--- src/rtl/mips_bus_arbiter_if.sv ---
// Bundled request/response signals between the CPU's fetch and load/store ports,
// the arbiter, and the single external Avalon-style memory port.
interface mips_bus_arbiter_if #(
   parameter int ADDR_W = 32,
   parameter int DATA_W = 32
) ();
   // fetch port
   logic [ADDR_W-1:0]   i_address;
   logic                i_read;
   logic                i_waitrequest;
   logic [DATA_W-1:0]   i_readdata;
   // load/store port
   logic [ADDR_W-1:0]   d_address;
   logic                d_read;
   logic                d_write;
   logic [DATA_W-1:0]   d_writedata;
   logic [DATA_W/8-1:0] d_byteenable;
   logic                d_waitrequest;
   logic [DATA_W-1:0]   d_readdata;
   // memory port
   logic [ADDR_W-1:0]   bus_address;
   logic                bus_read;
   logic                bus_write;
   logic [DATA_W-1:0]   bus_writedata;
   logic [DATA_W/8-1:0] bus_byteenable;
   logic                bus_waitrequest;
   logic [DATA_W-1:0]   bus_readdata;

   // Arbiter side: takes both CPU requests and the memory response, drives the rest.
   modport slave (
      input  i_address, i_read, d_address, d_read, d_write, d_writedata, d_byteenable,
             bus_waitrequest, bus_readdata,
      output i_waitrequest, i_readdata, d_waitrequest, d_readdata,
             bus_address, bus_read, bus_write, bus_writedata, bus_byteenable
   );

   // Environment side: the CPU core plus the external memory.
   modport master (
      output i_address, i_read, d_address, d_read, d_write, d_writedata, d_byteenable,
             bus_waitrequest, bus_readdata,
      input  i_waitrequest, i_readdata, d_waitrequest, d_readdata,
             bus_address, bus_read, bus_write, bus_writedata, bus_byteenable
   );
endinterface

--- src/rtl/mips_bus_arbiter.sv ---
// Two-master (fetch, load/store) to one-slave bus arbiter for mips_cpu_bus.
// Optional ARB_ROUND_ROBIN_EN: alternate grants on contention instead of data-first priority.
module mips_bus_arbiter #(
   parameter int ADDR_W = 32,
   parameter int DATA_W = 32
) (
   input  logic                  clk,
   input  logic                  reset,
   mips_bus_arbiter_if.slave     bus,
   output logic [1:0]            grant
);
   localparam logic [ADDR_W-1:0]   ZERO_ADDR = '0;
   localparam logic [DATA_W-1:0]   ZERO_DATA = '0;
   localparam logic [DATA_W/8-1:0] ZERO_BE   = '0;
   localparam logic [DATA_W/8-1:0] ALL_LANES = '1;

   typedef enum logic [1:0] {
      IDLE  = 2'b00,
      GNT_I = 2'b01,
      GNT_D = 2'b10
   } state_t;

   state_t state, state_next;
   logic   i_req, d_req;
   logic   pick_data;

   assign i_req = bus.i_read;
   assign d_req = bus.d_read | bus.d_write;

   // Both masters see the memory data; only the granted one treats it as valid.
   assign bus.i_readdata = bus.bus_readdata;
   assign bus.d_readdata = bus.bus_readdata;

   // NOTE: sequential state uses non-blocking assignments so every register
   // samples pre-edge values regardless of process ordering.
   always_ff @(posedge clk or posedge reset) begin
      if (reset) begin
         state <= IDLE;
         grant <= 2'b00;
      end else begin
         state <= state_next;
         grant <= state_next;
      end
   end

`ifdef ARB_ROUND_ROBIN_EN
   // Owner of the most recent completed transfer: 0 = fetch, 1 = data.
   logic last;

   always_ff @(posedge clk or posedge reset) begin
      if (reset) begin
         last <= 1'b0;
      end else if (state == GNT_I && i_req && !bus.bus_waitrequest) begin
         last <= 1'b0;
      end else if (state == GNT_D && d_req && !bus.bus_waitrequest) begin
         last <= 1'b1;
      end
   end

   assign pick_data = ~last;
`else
   assign pick_data = 1'b1;
`endif

   // NOTE: every output and next-state gets a default before the case so no
   // path leaves a signal unassigned, which would infer a latch.
   always_comb begin
      state_next          = state;
      bus.bus_address     = ZERO_ADDR;
      bus.bus_read        = 1'b0;
      bus.bus_write       = 1'b0;
      bus.bus_writedata   = ZERO_DATA;
      bus.bus_byteenable  = ZERO_BE;
      bus.i_waitrequest   = 1'b1;
      bus.d_waitrequest   = 1'b1;

      case (state)
         IDLE: begin
            if (d_req && (!i_req || pick_data)) begin
               state_next = GNT_D;
            end else if (i_req) begin
               state_next = GNT_I;
            end
         end

         GNT_I: begin
            bus.bus_address    = bus.i_address;
            bus.bus_read       = bus.i_read;
            bus.bus_byteenable = ALL_LANES;
            bus.i_waitrequest  = bus.bus_waitrequest;
            // Leave on completion or on request withdrawal.
            if (!i_req || !bus.bus_waitrequest) begin
               state_next = IDLE;
            end
         end

         GNT_D: begin
            bus.bus_address    = bus.d_address;
            bus.bus_write      = bus.d_write;
            bus.bus_read       = bus.d_read & ~bus.d_write;  // write wins
            bus.bus_writedata  = bus.d_writedata;
            bus.bus_byteenable = bus.d_byteenable;
            bus.d_waitrequest  = bus.bus_waitrequest;
            if (!d_req || !bus.bus_waitrequest) begin
               state_next = IDLE;
            end
         end

         default: begin
            state_next = IDLE;
         end
      endcase
   end
endmodule

--- src/flat_wrapper.sv ---
// flat-port wrapper written by rule: the top's interface ports become plain ports
module mips_bus_arbiter_flat 
#(
   parameter int ADDR_W = 32,
   parameter int DATA_W = 32
)
  (clk, reset, grant, bus_i_address, bus_i_read, bus_d_address, bus_d_read, bus_d_write, bus_d_writedata, bus_d_byteenable, bus_bus_waitrequest, bus_bus_readdata, bus_i_waitrequest, bus_i_readdata, bus_d_waitrequest, bus_d_readdata, bus_bus_address, bus_bus_read, bus_bus_write, bus_bus_writedata, bus_bus_byteenable);
  mips_bus_arbiter_if #(.ADDR_W(ADDR_W), .DATA_W(DATA_W)) bus_i ();
  input  logic clk;
  input  logic reset;
  output logic [1:0] grant;
  input wire logic [$bits(bus_i.i_address)-1:0] bus_i_address;
  input wire logic [$bits(bus_i.i_read)-1:0] bus_i_read;
  input wire logic [$bits(bus_i.d_address)-1:0] bus_d_address;
  input wire logic [$bits(bus_i.d_read)-1:0] bus_d_read;
  input wire logic [$bits(bus_i.d_write)-1:0] bus_d_write;
  input wire logic [$bits(bus_i.d_writedata)-1:0] bus_d_writedata;
  input wire logic [$bits(bus_i.d_byteenable)-1:0] bus_d_byteenable;
  input wire logic [$bits(bus_i.bus_waitrequest)-1:0] bus_bus_waitrequest;
  input wire logic [$bits(bus_i.bus_readdata)-1:0] bus_bus_readdata;
  output wire logic [$bits(bus_i.i_waitrequest)-1:0] bus_i_waitrequest;
  output wire logic [$bits(bus_i.i_readdata)-1:0] bus_i_readdata;
  output wire logic [$bits(bus_i.d_waitrequest)-1:0] bus_d_waitrequest;
  output wire logic [$bits(bus_i.d_readdata)-1:0] bus_d_readdata;
  output wire logic [$bits(bus_i.bus_address)-1:0] bus_bus_address;
  output wire logic [$bits(bus_i.bus_read)-1:0] bus_bus_read;
  output wire logic [$bits(bus_i.bus_write)-1:0] bus_bus_write;
  output wire logic [$bits(bus_i.bus_writedata)-1:0] bus_bus_writedata;
  output wire logic [$bits(bus_i.bus_byteenable)-1:0] bus_bus_byteenable;
  assign bus_i.i_address = bus_i_address;
  assign bus_i.i_read = bus_i_read;
  assign bus_i.d_address = bus_d_address;
  assign bus_i.d_read = bus_d_read;
  assign bus_i.d_write = bus_d_write;
  assign bus_i.d_writedata = bus_d_writedata;
  assign bus_i.d_byteenable = bus_d_byteenable;
  assign bus_i.bus_waitrequest = bus_bus_waitrequest;
  assign bus_i.bus_readdata = bus_bus_readdata;
  assign bus_i_waitrequest = bus_i.i_waitrequest;
  assign bus_i_readdata = bus_i.i_readdata;
  assign bus_d_waitrequest = bus_i.d_waitrequest;
  assign bus_d_readdata = bus_i.d_readdata;
  assign bus_bus_address = bus_i.bus_address;
  assign bus_bus_read = bus_i.bus_read;
  assign bus_bus_write = bus_i.bus_write;
  assign bus_bus_writedata = bus_i.bus_writedata;
  assign bus_bus_byteenable = bus_i.bus_byteenable;
  mips_bus_arbiter #(.ADDR_W(ADDR_W), .DATA_W(DATA_W)) u_core (.clk(clk), .reset(reset), .bus(bus_i), .grant(grant));
endmodule
--- config.mk ---
export PLATFORM = asap7
export DESIGN_NAME = mips_bus_arbiter_flat
export DESIGN_NICKNAME = d
export VERILOG_FILES = /design/src/rtl/mips_bus_arbiter_if.sv /design/src/rtl/mips_bus_arbiter.sv /design/src/flat_wrapper.sv
export SDC_FILE = /design/constraint.sdc
export NUM_CORES = 1
export LEC_CHECK = 0
export ABC_AREA = 1
export BUFFER_PORTS_ARGS = -buffer_cell BUFx2_ASAP7_75t_R
export CAP_MARGIN = 20
export CORE_ASPECT_RATIO = 1.25
export CORE_MARGIN = 2.5
export CORE_UTILIZATION = 25
export CORNER = WC
export DETAILED_ROUTE_END_ITERATION = 16
export PLACE_DENSITY = 0.75
export SYNTH_ARGS = -nofsm -noshare
export SYNTH_HDL_FRONTEND = slang
export SYNTH_SLANG_ARGS = --single-unit
--- constraint.sdc ---
# times in ps, capacitances in fF
create_clock -name clk -period 360 [get_ports clk]
set_input_delay 36 -clock clk [delete_from_list [all_inputs] [get_ports clk]]
set_output_delay 36 -clock clk [all_outputs]
set_load 1 [all_outputs]
--- asap7_excerpts/config.mk ---
# Some lines of asap7/config.mk
# A value set with ?= is a default, which the design's own settings replace.
export DONT_USE_CELLS          = *x1p*_ASAP7* *xp*_ASAP7*
export DONT_USE_CELLS          += SDF* ICG*
export IO_PLACER_H             ?= M4
export IO_PLACER_V             ?= M5
export MIN_ROUTING_LAYER       ?= M2
export MIN_CLK_ROUTING_LAYER   ?= M4
export MAX_ROUTING_LAYER       ?= M7
--- asap7_excerpts/tech.lef ---
# Some lines of asap7/lef/asap7_tech_1x_201209.lef
LAYER M2
  TYPE ROUTING ;
  DIRECTION HORIZONTAL ;
  WIDTH 0.018 ;
  PITCH 0.045 0.036 ;
END M2
LAYER M3
  TYPE ROUTING ;
  DIRECTION VERTICAL ;
  PITCH 0.036 ;
  WIDTH 0.018 ;
END M3
LAYER M4
  TYPE ROUTING ;
  DIRECTION HORIZONTAL ;
  PITCH 0.048 ;
  WIDTH 0.024 ;
END M4
LAYER M5
  TYPE ROUTING ;
  DIRECTION VERTICAL ;
  PITCH 0.048 ;
  WIDTH 0.024 ;
END M5
LAYER M6
  TYPE ROUTING ;
  DIRECTION HORIZONTAL ;
  PITCH 0.064 ;
  WIDTH 0.032 ;
END M6
LAYER M7
  TYPE ROUTING ;
  DIRECTION VERTICAL ;
  PITCH 0.064 ;
  WIDTH 0.032 ;
  TYPE ROUTING ;
  DIRECTION VERTICAL ;
END M7
# Some lines of asap7/lef/asap7sc7p5t_28_R_1x_220121a.lef
SITE asap7sc7p5t
  CLASS CORE ;
  SIZE 0.054 BY 0.270 ;
END asap7sc7p5t
--- asap7_excerpts/setRC.tcl ---
# Some lines of asap7/setRC.tcl
# kohm/um and fF/um, for estimates until the routed wires are extracted.
set_layer_rc -layer M2 -resistance 4.62311E-02 -capacitance 1.84542E-01
set_layer_rc -layer M3 -resistance 3.63251E-02 -capacitance 1.53955E-01
set_layer_rc -layer M4 -resistance 2.03083E-02 -capacitance 1.89434E-01
set_layer_rc -layer M5 -resistance 1.93005E-02 -capacitance 1.71593E-01
set_layer_rc -layer M6 -resistance 1.18619E-02 -capacitance 1.76146E-01
set_layer_rc -layer M7 -resistance 1.25311E-02 -capacitance 1.47030E-01
set_wire_rc -signal -resistance 3.23151E-02 -capacitance 1.73323E-01
set_wire_rc -clock -resistance 5.13971E-02 -capacitance 1.44549E-01
--- asap7_excerpts/cells.lib ---
/* An excerpt, not the whole library; the values are those that the flow read. It holds, for a
   selection of cell families, the type with the most instances after synthesis. Some cells of the
   worst setup path after synthesis are included. Delay tables are given for some arcs of that path,
   cut to the rows and columns near its slews and loads. Where several tables fit an arc's edges,
   the slowest sets its delay; tables that set no delay on this path are left out. The other tables
   are samples, cut to their first index points. All files have the units and conditions of the
   first. Everything else is left out. */
/* asap7/lib/NLDM/asap7sc7p5t_AO_RVT_SS_nldm_211120.lib.gz */
library (asap7sc7p5t_AO_RVT_SS_nldm_211120) {
  delay_model : table_lookup;
  capacitive_load_unit (1,ff);
  leakage_power_unit : "1pW";
  time_unit : "1ps";
  voltage_unit : "1V";
  nom_temperature : 100;
  nom_voltage : 0.63;
  operating_conditions (PVT_0P63V_100C) {
    process : 1;
    temperature : 100;
    voltage : 0.63;
  }
  lu_table_template (delay_template_7x7_x1) {
    variable_1 : input_net_transition;
    variable_2 : total_output_net_capacitance;
  }
  power_lut_template (power_template_7x7_x1) {
    variable_1 : input_transition_time;
    variable_2 : total_output_net_capacitance;
  }
  cell (AO22x2_ASAP7_75t_R) {
    area : 0.1458;
    leakage_power () {
      value : 2634.74;
    }
    pin (Y) {
      direction : output;
      function : "(A1 * A2) + (B1 * B2)";
      internal_power () {
        related_pin : "B2";
        when : "(!A1 * !A2 * B1)";
        rise_power (power_template_7x7_x1) {
          index_1 ("5, 10, 20");
          index_2 ("1.44, 2.88, 5.76");
          values ( \
            "0.133477, 0.139363, 0.144889", \
            "0.131545, 0.136921, 0.142539", \
            "0.127918, 0.132802, 0.138325" \
          );
        }
      }
    }
    pin (A1) {
      direction : input;
      capacitance : 0.470834;
    }
    pin (A2) {
      direction : input;
      capacitance : 0.516788;
    }
    pin (B1) {
      direction : input;
      capacitance : 0.504317;
    }
    pin (B2) {
      direction : input;
      capacitance : 0.543511;
    }
  }
  cell (AO32x1_ASAP7_75t_R) {
    area : 0.11664;
    pin (Y) {
      direction : output;
      function : "(A1 * A2 * A3) + (B1 * B2)";
      timing () {
        related_pin : "A2";
        timing_sense : positive_unate;
        timing_type : combinational;
        when : "(A1 * A3 * B1 * !B2)";
        cell_fall (delay_template_7x7_x1) {
          index_1 ("20, 40");
          index_2 ("0.72, 1.44");
          values ( \
            "45.7238, 50.9727", \
            "50.6026, 55.8392" \
          );
        }
      }
    }
    pin (A1) {
      direction : input;
      capacitance : 0.466978;
    }
    pin (A2) {
      direction : input;
      capacitance : 0.382854;
    }
    pin (A3) {
      direction : input;
      capacitance : 0.431154;
    }
    pin (B1) {
      direction : input;
      capacitance : 0.415392;
    }
    pin (B2) {
      direction : input;
      capacitance : 0.373094;
    }
  }
}
/* asap7/lib/NLDM/asap7sc7p5t_INVBUF_RVT_SS_nldm_220122.lib.gz */
library (asap7sc7p5t_INVBUF_RVT_SS_nldm_211120) {
  lu_table_template (delay_template_7x7_x1) {
    variable_1 : input_net_transition;
    variable_2 : total_output_net_capacitance;
  }
  power_lut_template (power_template_7x7_x1) {
    variable_1 : input_transition_time;
    variable_2 : total_output_net_capacitance;
  }
  cell (BUFx12f_ASAP7_75t_R) {
    area : 0.26244;
    pin (Y) {
      direction : output;
      function : "A";
      timing () {
        related_pin : "A";
        timing_sense : positive_unate;
        timing_type : combinational;
        cell_rise (delay_template_7x7_x1) {
          index_1 ("40, 80");
          index_2 ("5.76, 11.52");
          values ( \
            "32.95, 36.8993", \
            "42.113, 46.1799" \
          );
        }
      }
    }
    pin (A) {
      direction : input;
      capacitance : 2.17579;
    }
  }
  cell (BUFx2_ASAP7_75t_R) {
    area : 0.0729;
    leakage_power () {
      value : 1885.9;
    }
    pin (Y) {
      direction : output;
      function : "A";
      internal_power () {
        related_pin : "A";
        rise_power (power_template_7x7_x1) {
          index_1 ("5, 10");
          index_2 ("1.44, 2.88");
          values ( \
            "0.136934, 0.143171", \
            "0.135041, 0.141069" \
          );
        }
      }
    }
    pin (A) {
      direction : input;
      capacitance : 0.5065;
    }
  }
  cell (BUFx3_ASAP7_75t_R) {
    area : 0.08748;
    pin (Y) {
      direction : output;
      function : "A";
      timing () {
        related_pin : "A";
        timing_sense : positive_unate;
        timing_type : combinational;
        cell_fall (delay_template_7x7_x1) {
          index_1 ("10, 20, 40");
          index_2 ("1.44, 2.88");
          values ( \
            "26.432, 29.8185", \
            "30.0864, 33.4763", \
            "37.0392, 40.4033" \
          );
        }
      }
    }
    pin (A) {
      direction : input;
      capacitance : 0.587707;
    }
  }
  cell (INVx5_ASAP7_75t_R) {
    area : 0.10206;
    pin (Y) {
      direction : output;
      function : "!A";
      timing () {
        related_pin : "A";
        timing_sense : negative_unate;
        timing_type : combinational;
        cell_fall (delay_template_7x7_x1) {
          index_1 ("40, 80");
          index_2 ("2.88, 5.76, 11.52");
          values ( \
            "15.9376, 21.0654, 28.5784", \
            "21.3861, 28.4184, 39.0966" \
          );
        }
      }
    }
    pin (A) {
      direction : input;
      capacitance : 2.69779;
    }
  }
  cell (INVx8_ASAP7_75t_R) {
    area : 0.1458;
    pin (Y) {
      direction : output;
      function : "!A";
      timing () {
        related_pin : "A";
        timing_sense : negative_unate;
        timing_type : combinational;
        cell_fall (delay_template_7x7_x1) {
          index_1 ("10, 20");
          index_2 ("5.76, 11.52");
          values ( \
            "9.7883, 13.3494", \
            "12.9791, 17.1048" \
          );
        }
      }
    }
    pin (A) {
      direction : input;
      capacitance : 4.27389;
    }
  }
}
/* asap7/lib/NLDM/asap7sc7p5t_SEQ_RVT_SS_nldm_220123.lib */
library (asap7sc7p5t_SEQ_RVT_SS_nldm_220123) {
  lu_table_template (delay_template_7x7) {
    variable_1 : input_net_transition;
    variable_2 : total_output_net_capacitance;
  }
  cell (DFFASRHQNx1_ASAP7_75t_R) {
    area : 0.37908;
    pin (QN) {
      direction : output;
      function : "IQN";
      timing () {
        related_pin : "CLK";
        timing_sense : non_unate;
        timing_type : rising_edge;
        cell_rise (delay_template_7x7) {
          index_1 ("5, 10");
          index_2 ("0.72, 1.44, 2.88");
          values ( \
            "75.4111, 83.5419, 97.0244", \
            "77.2531, 85.3986, 98.8772" \
          );
        }
      }
    }
    pin (CLK) {
      direction : input;
      capacitance : 0.433982;
    }
    pin (D) {
      direction : input;
      capacitance : 0.527811;
    }
    pin (RESETN) {
      direction : input;
      capacitance : 0.704025;
    }
    pin (SETN) {
      direction : input;
      capacitance : 1.02641;
    }
    ff (IQN,IQNN) {
      clear : "!SETN";
      clocked_on : "CLK";
      next_state : "!D";
      preset : "!RESETN";
    }
  }
}
/* asap7/lib/NLDM/asap7sc7p5t_SIMPLE_RVT_SS_nldm_211120.lib.gz */
library (asap7sc7p5t_SIMPLE_RVT_SS_nldm_211120) {
  lu_table_template (delay_template_7x7_x1) {
    variable_1 : input_net_transition;
    variable_2 : total_output_net_capacitance;
  }
  cell (AND3x1_ASAP7_75t_R) {
    area : 0.08748;
    leakage_power () {
      value : 1507.8;
    }
    pin (Y) {
      direction : output;
      function : "(A * B * C)";
    }
    pin (A) {
      direction : input;
      capacitance : 0.548668;
    }
    pin (B) {
      direction : input;
      capacitance : 0.511133;
    }
    pin (C) {
      direction : input;
      capacitance : 0.510343;
    }
  }
  cell (NAND2x2_ASAP7_75t_R) {
    area : 0.1458;
    pin (Y) {
      direction : output;
      function : "(!A) + (!B)";
      timing () {
        related_pin : "B";
        timing_sense : negative_unate;
        timing_type : combinational;
        cell_rise (delay_template_7x7_x1) {
          index_1 ("10, 20, 40");
          index_2 ("1.44, 2.88, 5.76");
          values ( \
            "14.2328, 19.1879, 28.5666", \
            "17.7064, 22.496, 32.0957", \
            "23.2688, 29.5775, 39.4848" \
          );
        }
      }
    }
    pin (A) {
      direction : input;
      capacitance : 1.79122;
    }
    pin (B) {
      direction : input;
      capacitance : 1.91095;
    }
  }
}
-- Use of the excerpt's cells after synthesis
- instances and area (cell ; count ; area of all instances (um^2)):
    BUFx2 ; 72 ; 5.249
    AND3x1 ; 32 ; 2.799
    AO22x2 ; 30 ; 4.374
    BUFx12f ; 4 ; 1.050
    DFFASRHQNx1 ; 2 ; 0.758
    BUFx3 ; 2 ; 0.175
    INVx8 ; 1 ; 0.146
    NAND2x2 ; 1 ; 0.146
    AO32x1 ; 1 ; 0.117
    INVx5 ; 1 ; 0.102
    other types (16) ; 35 ; 3.310
    total ; 181 ; 18.225

-- Worst setup path after synthesis, arc by arc
OpenSTA, ideal clock, no wires.
- path type: reg2out
- launch clock arrival: 0.0 ps
- arcs (cell ; arc ; edges ; slew at the input (ps) ; fanout ; output load (fF) ; arc delay (ps)):
    DFFASRHQNx1 ; CLK -> QN ; rise -> rise ; 0.0 ; 1 ; 2.18 ; 88.6
    BUFx12f ; A -> Y ; rise -> rise ; 52.1 ; 7 ; 8.86 ; 37.9
    INVx8 ; A -> Y ; rise -> fall ; 19.1 ; 10 ; 8.86 ; 14.9
    NAND2x2 ; B -> Y ; fall -> rise ; 15.9 ; 4 ; 5.48 ; 29.7
    INVx5 ; A -> Y ; rise -> fall ; 62.6 ; 10 ; 9.66 ; 31.5
    AO32x1 ; A2 -> Y ; fall -> fall ; 33.9 ; 1 ; 0.59 ; 48.2
    BUFx3 ; A -> Y ; fall -> fall ; 17.7 ; 1 ; 1.00 ; 28.2
- data arrival time: 278.9 ps
- data required time: 324.0 ps
- setup slack: 45.1 ps

==> metrics.txt <==
result of the run complete, but fails checks; violations in the final reports setup timing; I/O pin total 276; max reg flops 2; post-synthesis simple-gate area fraction 24.96%; area post-placement 27.18 um^2; area growth from synthesis to layout 70.24%; number of max-cap violations 0; Antenna diodes 0; Critical Path Max Stage Delay 115 ps; largest reg by FF count u_core.grant; synthesized area per cell 0.1007 um^2; flop and latch count out of synthesis 2; IO Port Bufs 179; pin slew with the least headroom to its limit 93.94 ps; combinational family with the most area after synthesis buffers and inverters; overall overflow remaining after global route 0; die area 183.8 um^2; part of the cycle the worst path needs 104.6%; setup slack of the most critical reg-to-reg path -3 ps; number of buffers created by CTS 3; area share of xor/xnor cells in the synthesized design 0%; peak supply drop 2.594 mV; gpl congestion 0.5653; Setup CP Type flop to output pin; via total after detailed routing 2322; CTS H-tree depth 1; commonest register cell after synthesis DFFASRHQNx1_ASAP7_75t_R; number of core rows 34; ratio of cells with drive above 1 in the final layout 79.37%; CP top delay family flip-flops; setup repair after global routing missed its margin yes; Filler cells 366; type of the most critical hold path input port to asynchronous set/reset pin; min cycle time layout 376.6 ps; netlist area before placement 18.23 um^2; largest fanout on the critical path 5; maximum number of buffers from clock root to sink 2; fraction of the mapped netlist area in compound gates 31.20%; Worst Reg2Reg Path Length in Cells 7; Fin Clk Skew 1.419 ps; Adder-Cell Fraction of Synth Area 0%; starting density of the core 26.26%; power per unit of standard cell area 10660 nW/um^2; proportion of register bits with asynchronous set or reset after synthesis 100.0%; pin count of the biggest net entering global routing 32; fin. max-slew vios 0; sequential share of the synthesized area 4.160%; post-route design area 31.03 um^2; height of the die 14.55 um; Crit path depth 6; detail-routed via count per cell 6.063; clock root cell BUFx2_ASAP7_75t_R; library cells used by synthesis 26; router iterations before antenna repair 3; Worst-path clk slew 11 ps; Post-route DRC 0; power after layout 330.8 uW; chain of cells forming the critical path INVx8 -> NAND2x2 -> BUFx6f -> INVx5 -> AO22x2 -> BUFx3; placeable core region 69.40 um^2; global-route usage over all layers 6.573%; minimum setup slack after placement -8.094 ps; wire length of the first global-routing pass 1475 um; Critical path buffers and inverters 4; Synth warnings 1; clock sink total 2; WP data required 324 ps; final hold vios 0; Routed WL per cell 2.762 um; latest clock arrival within the worst-skew pair 48 ps; largest registers ranked by flip-flop count u_core.grant (2); Lkg Pwr 434.5 nW; Peak Freq 2655 MHz; final cell utilization of the core 44.71%; PnR worst setup slack -16.60 ps; number of antenna-violating nets in the routed design 0; width of the die 12.64 um; arrival time of data at the critical path endpoint 341 ps; half-perimeter wire length after placement 872.1 um; Layout Nets 455; sort of element at the end of the critical path output pin; number of standard cells after synthesis 181; wirelength, routed 1058 um; Starting DRT DRC Count 49; CP max stage cell DFFASRHQNx1_ASAP7_75t_R; Relative slew margins 70.65%; crit path launch type flop; vias in the first global route 2280; final setup violating endpoints 73; TritonCTS clock tree done
## per-stage QoR
stage | setup TNS, ps | hold WS (ps) | std cells
floorplan | 0 | 16.84 | 182
global route | -1629 | 18.69 | 383
global placement | -3.485 | 44.23 | 356
detailed placement | -27.97 | 44.71 | 356
CTS | -928.4 | 20.37 | 380
finish | -791.8 | 20.91 | 383
## synthesized netlist by cell type (3+ instances only)
cell	instances	share of area, %
BUFx12f_ASAP7_75t_R	4	5.8
NOR2x1_ASAP7_75t_R	3	1.4
AO21x1_ASAP7_75t_R	4	1.9
AND3x1_ASAP7_75t_R	32	15
INVx1_ASAP7_75t_R	6	1.4
BUFx2_ASAP7_75t_R	72	29
AO22x2_ASAP7_75t_R	30	24
OAI21x1_ASAP7_75t_R	4	2.6
NAND2x1_ASAP7_75t_R	4	1.9
## per-layer routing
metal / track usage, % / wire (um)
M2: 9.917 / 289
M5: 5.709 / 170
M3: 10.38 / 377
M6: 1.079 / 15
M7: 0 / 0
M4: 6.628 / 204
## cell type report
cell class | count | area (um^2) | share of cell area [%]
repair buffers | 198 | 15.88 | 51.17
well taps | 68 | 1.983 | 6.391
flip-flops and latches | 2 | 0.7582 | 2.444
tie cells | 2 | 0.08748 | 0.2820
multi-input cells | 94 | 10.85 | 34.96
inverters | 9 | 0.5832 | 1.880
clock buffers | 3 | 0.2187 | 0.7049
repair inverters | 7 | 0.6707 | 2.162
## placed cells by master, fill, tap and decap left out, drive strengths merged
cell type	n
AO22	32
BUF	201
AO21	4
NAND3	1
OR3	2
AO32	1
NOR2	8
TIEHI	2
AOI21	1
AND3	32
INV	16
OAI21	4
NOR3	2
AND4	1
AND2	1
NAND2	5
DFFASRHQN	2
## timing repair
item / 4_1_cts / 5_1_grt
gates cloned: 11 / 1
setup buffers: 9 / 2
endpoints found under the hold margin: 2 / 0
endpoints found under the setup margin: 67 / 73
hold buffers: 1 / 0
gates resized for setup: 62 / 2
pin swaps: 22 / 11
## worst paths after layout
path | start | to
worst max-delay path | u_core.grant[1] | bus_bus_address[4]
max in group asynchronous | reset | u_core.grant[0]
worst min-delay path | reset | u_core.grant[1]
worst max register to register | u_core.grant[1] | u_core.grant[0]
min in group clk | bus_bus_waitrequest | u_core.grant[1]
worst min register to register | u_core.grant[1] | u_core.grant[1]
## tightest hold or removal path, delay by kind of cell
| kind | cells | cell delay, ps |
|---|---|---|
| buf+inv | 3 | 67 |
## report_power, final
group,switching (mW),internal (mW)
Combinational,0.140,0.171
Sequential,0.00296,0.00730
Clock,0.00285,0.00647
## cell families (layout without fill, tap and decap cells)
group           after synthesis  count (layout)
other cells                   1               2
flops                         2               2
compound gates               42              42
simple gates                 48              52
buf+inv                      88             217
No activity file was read; power rests on OpenSTA's default activity.
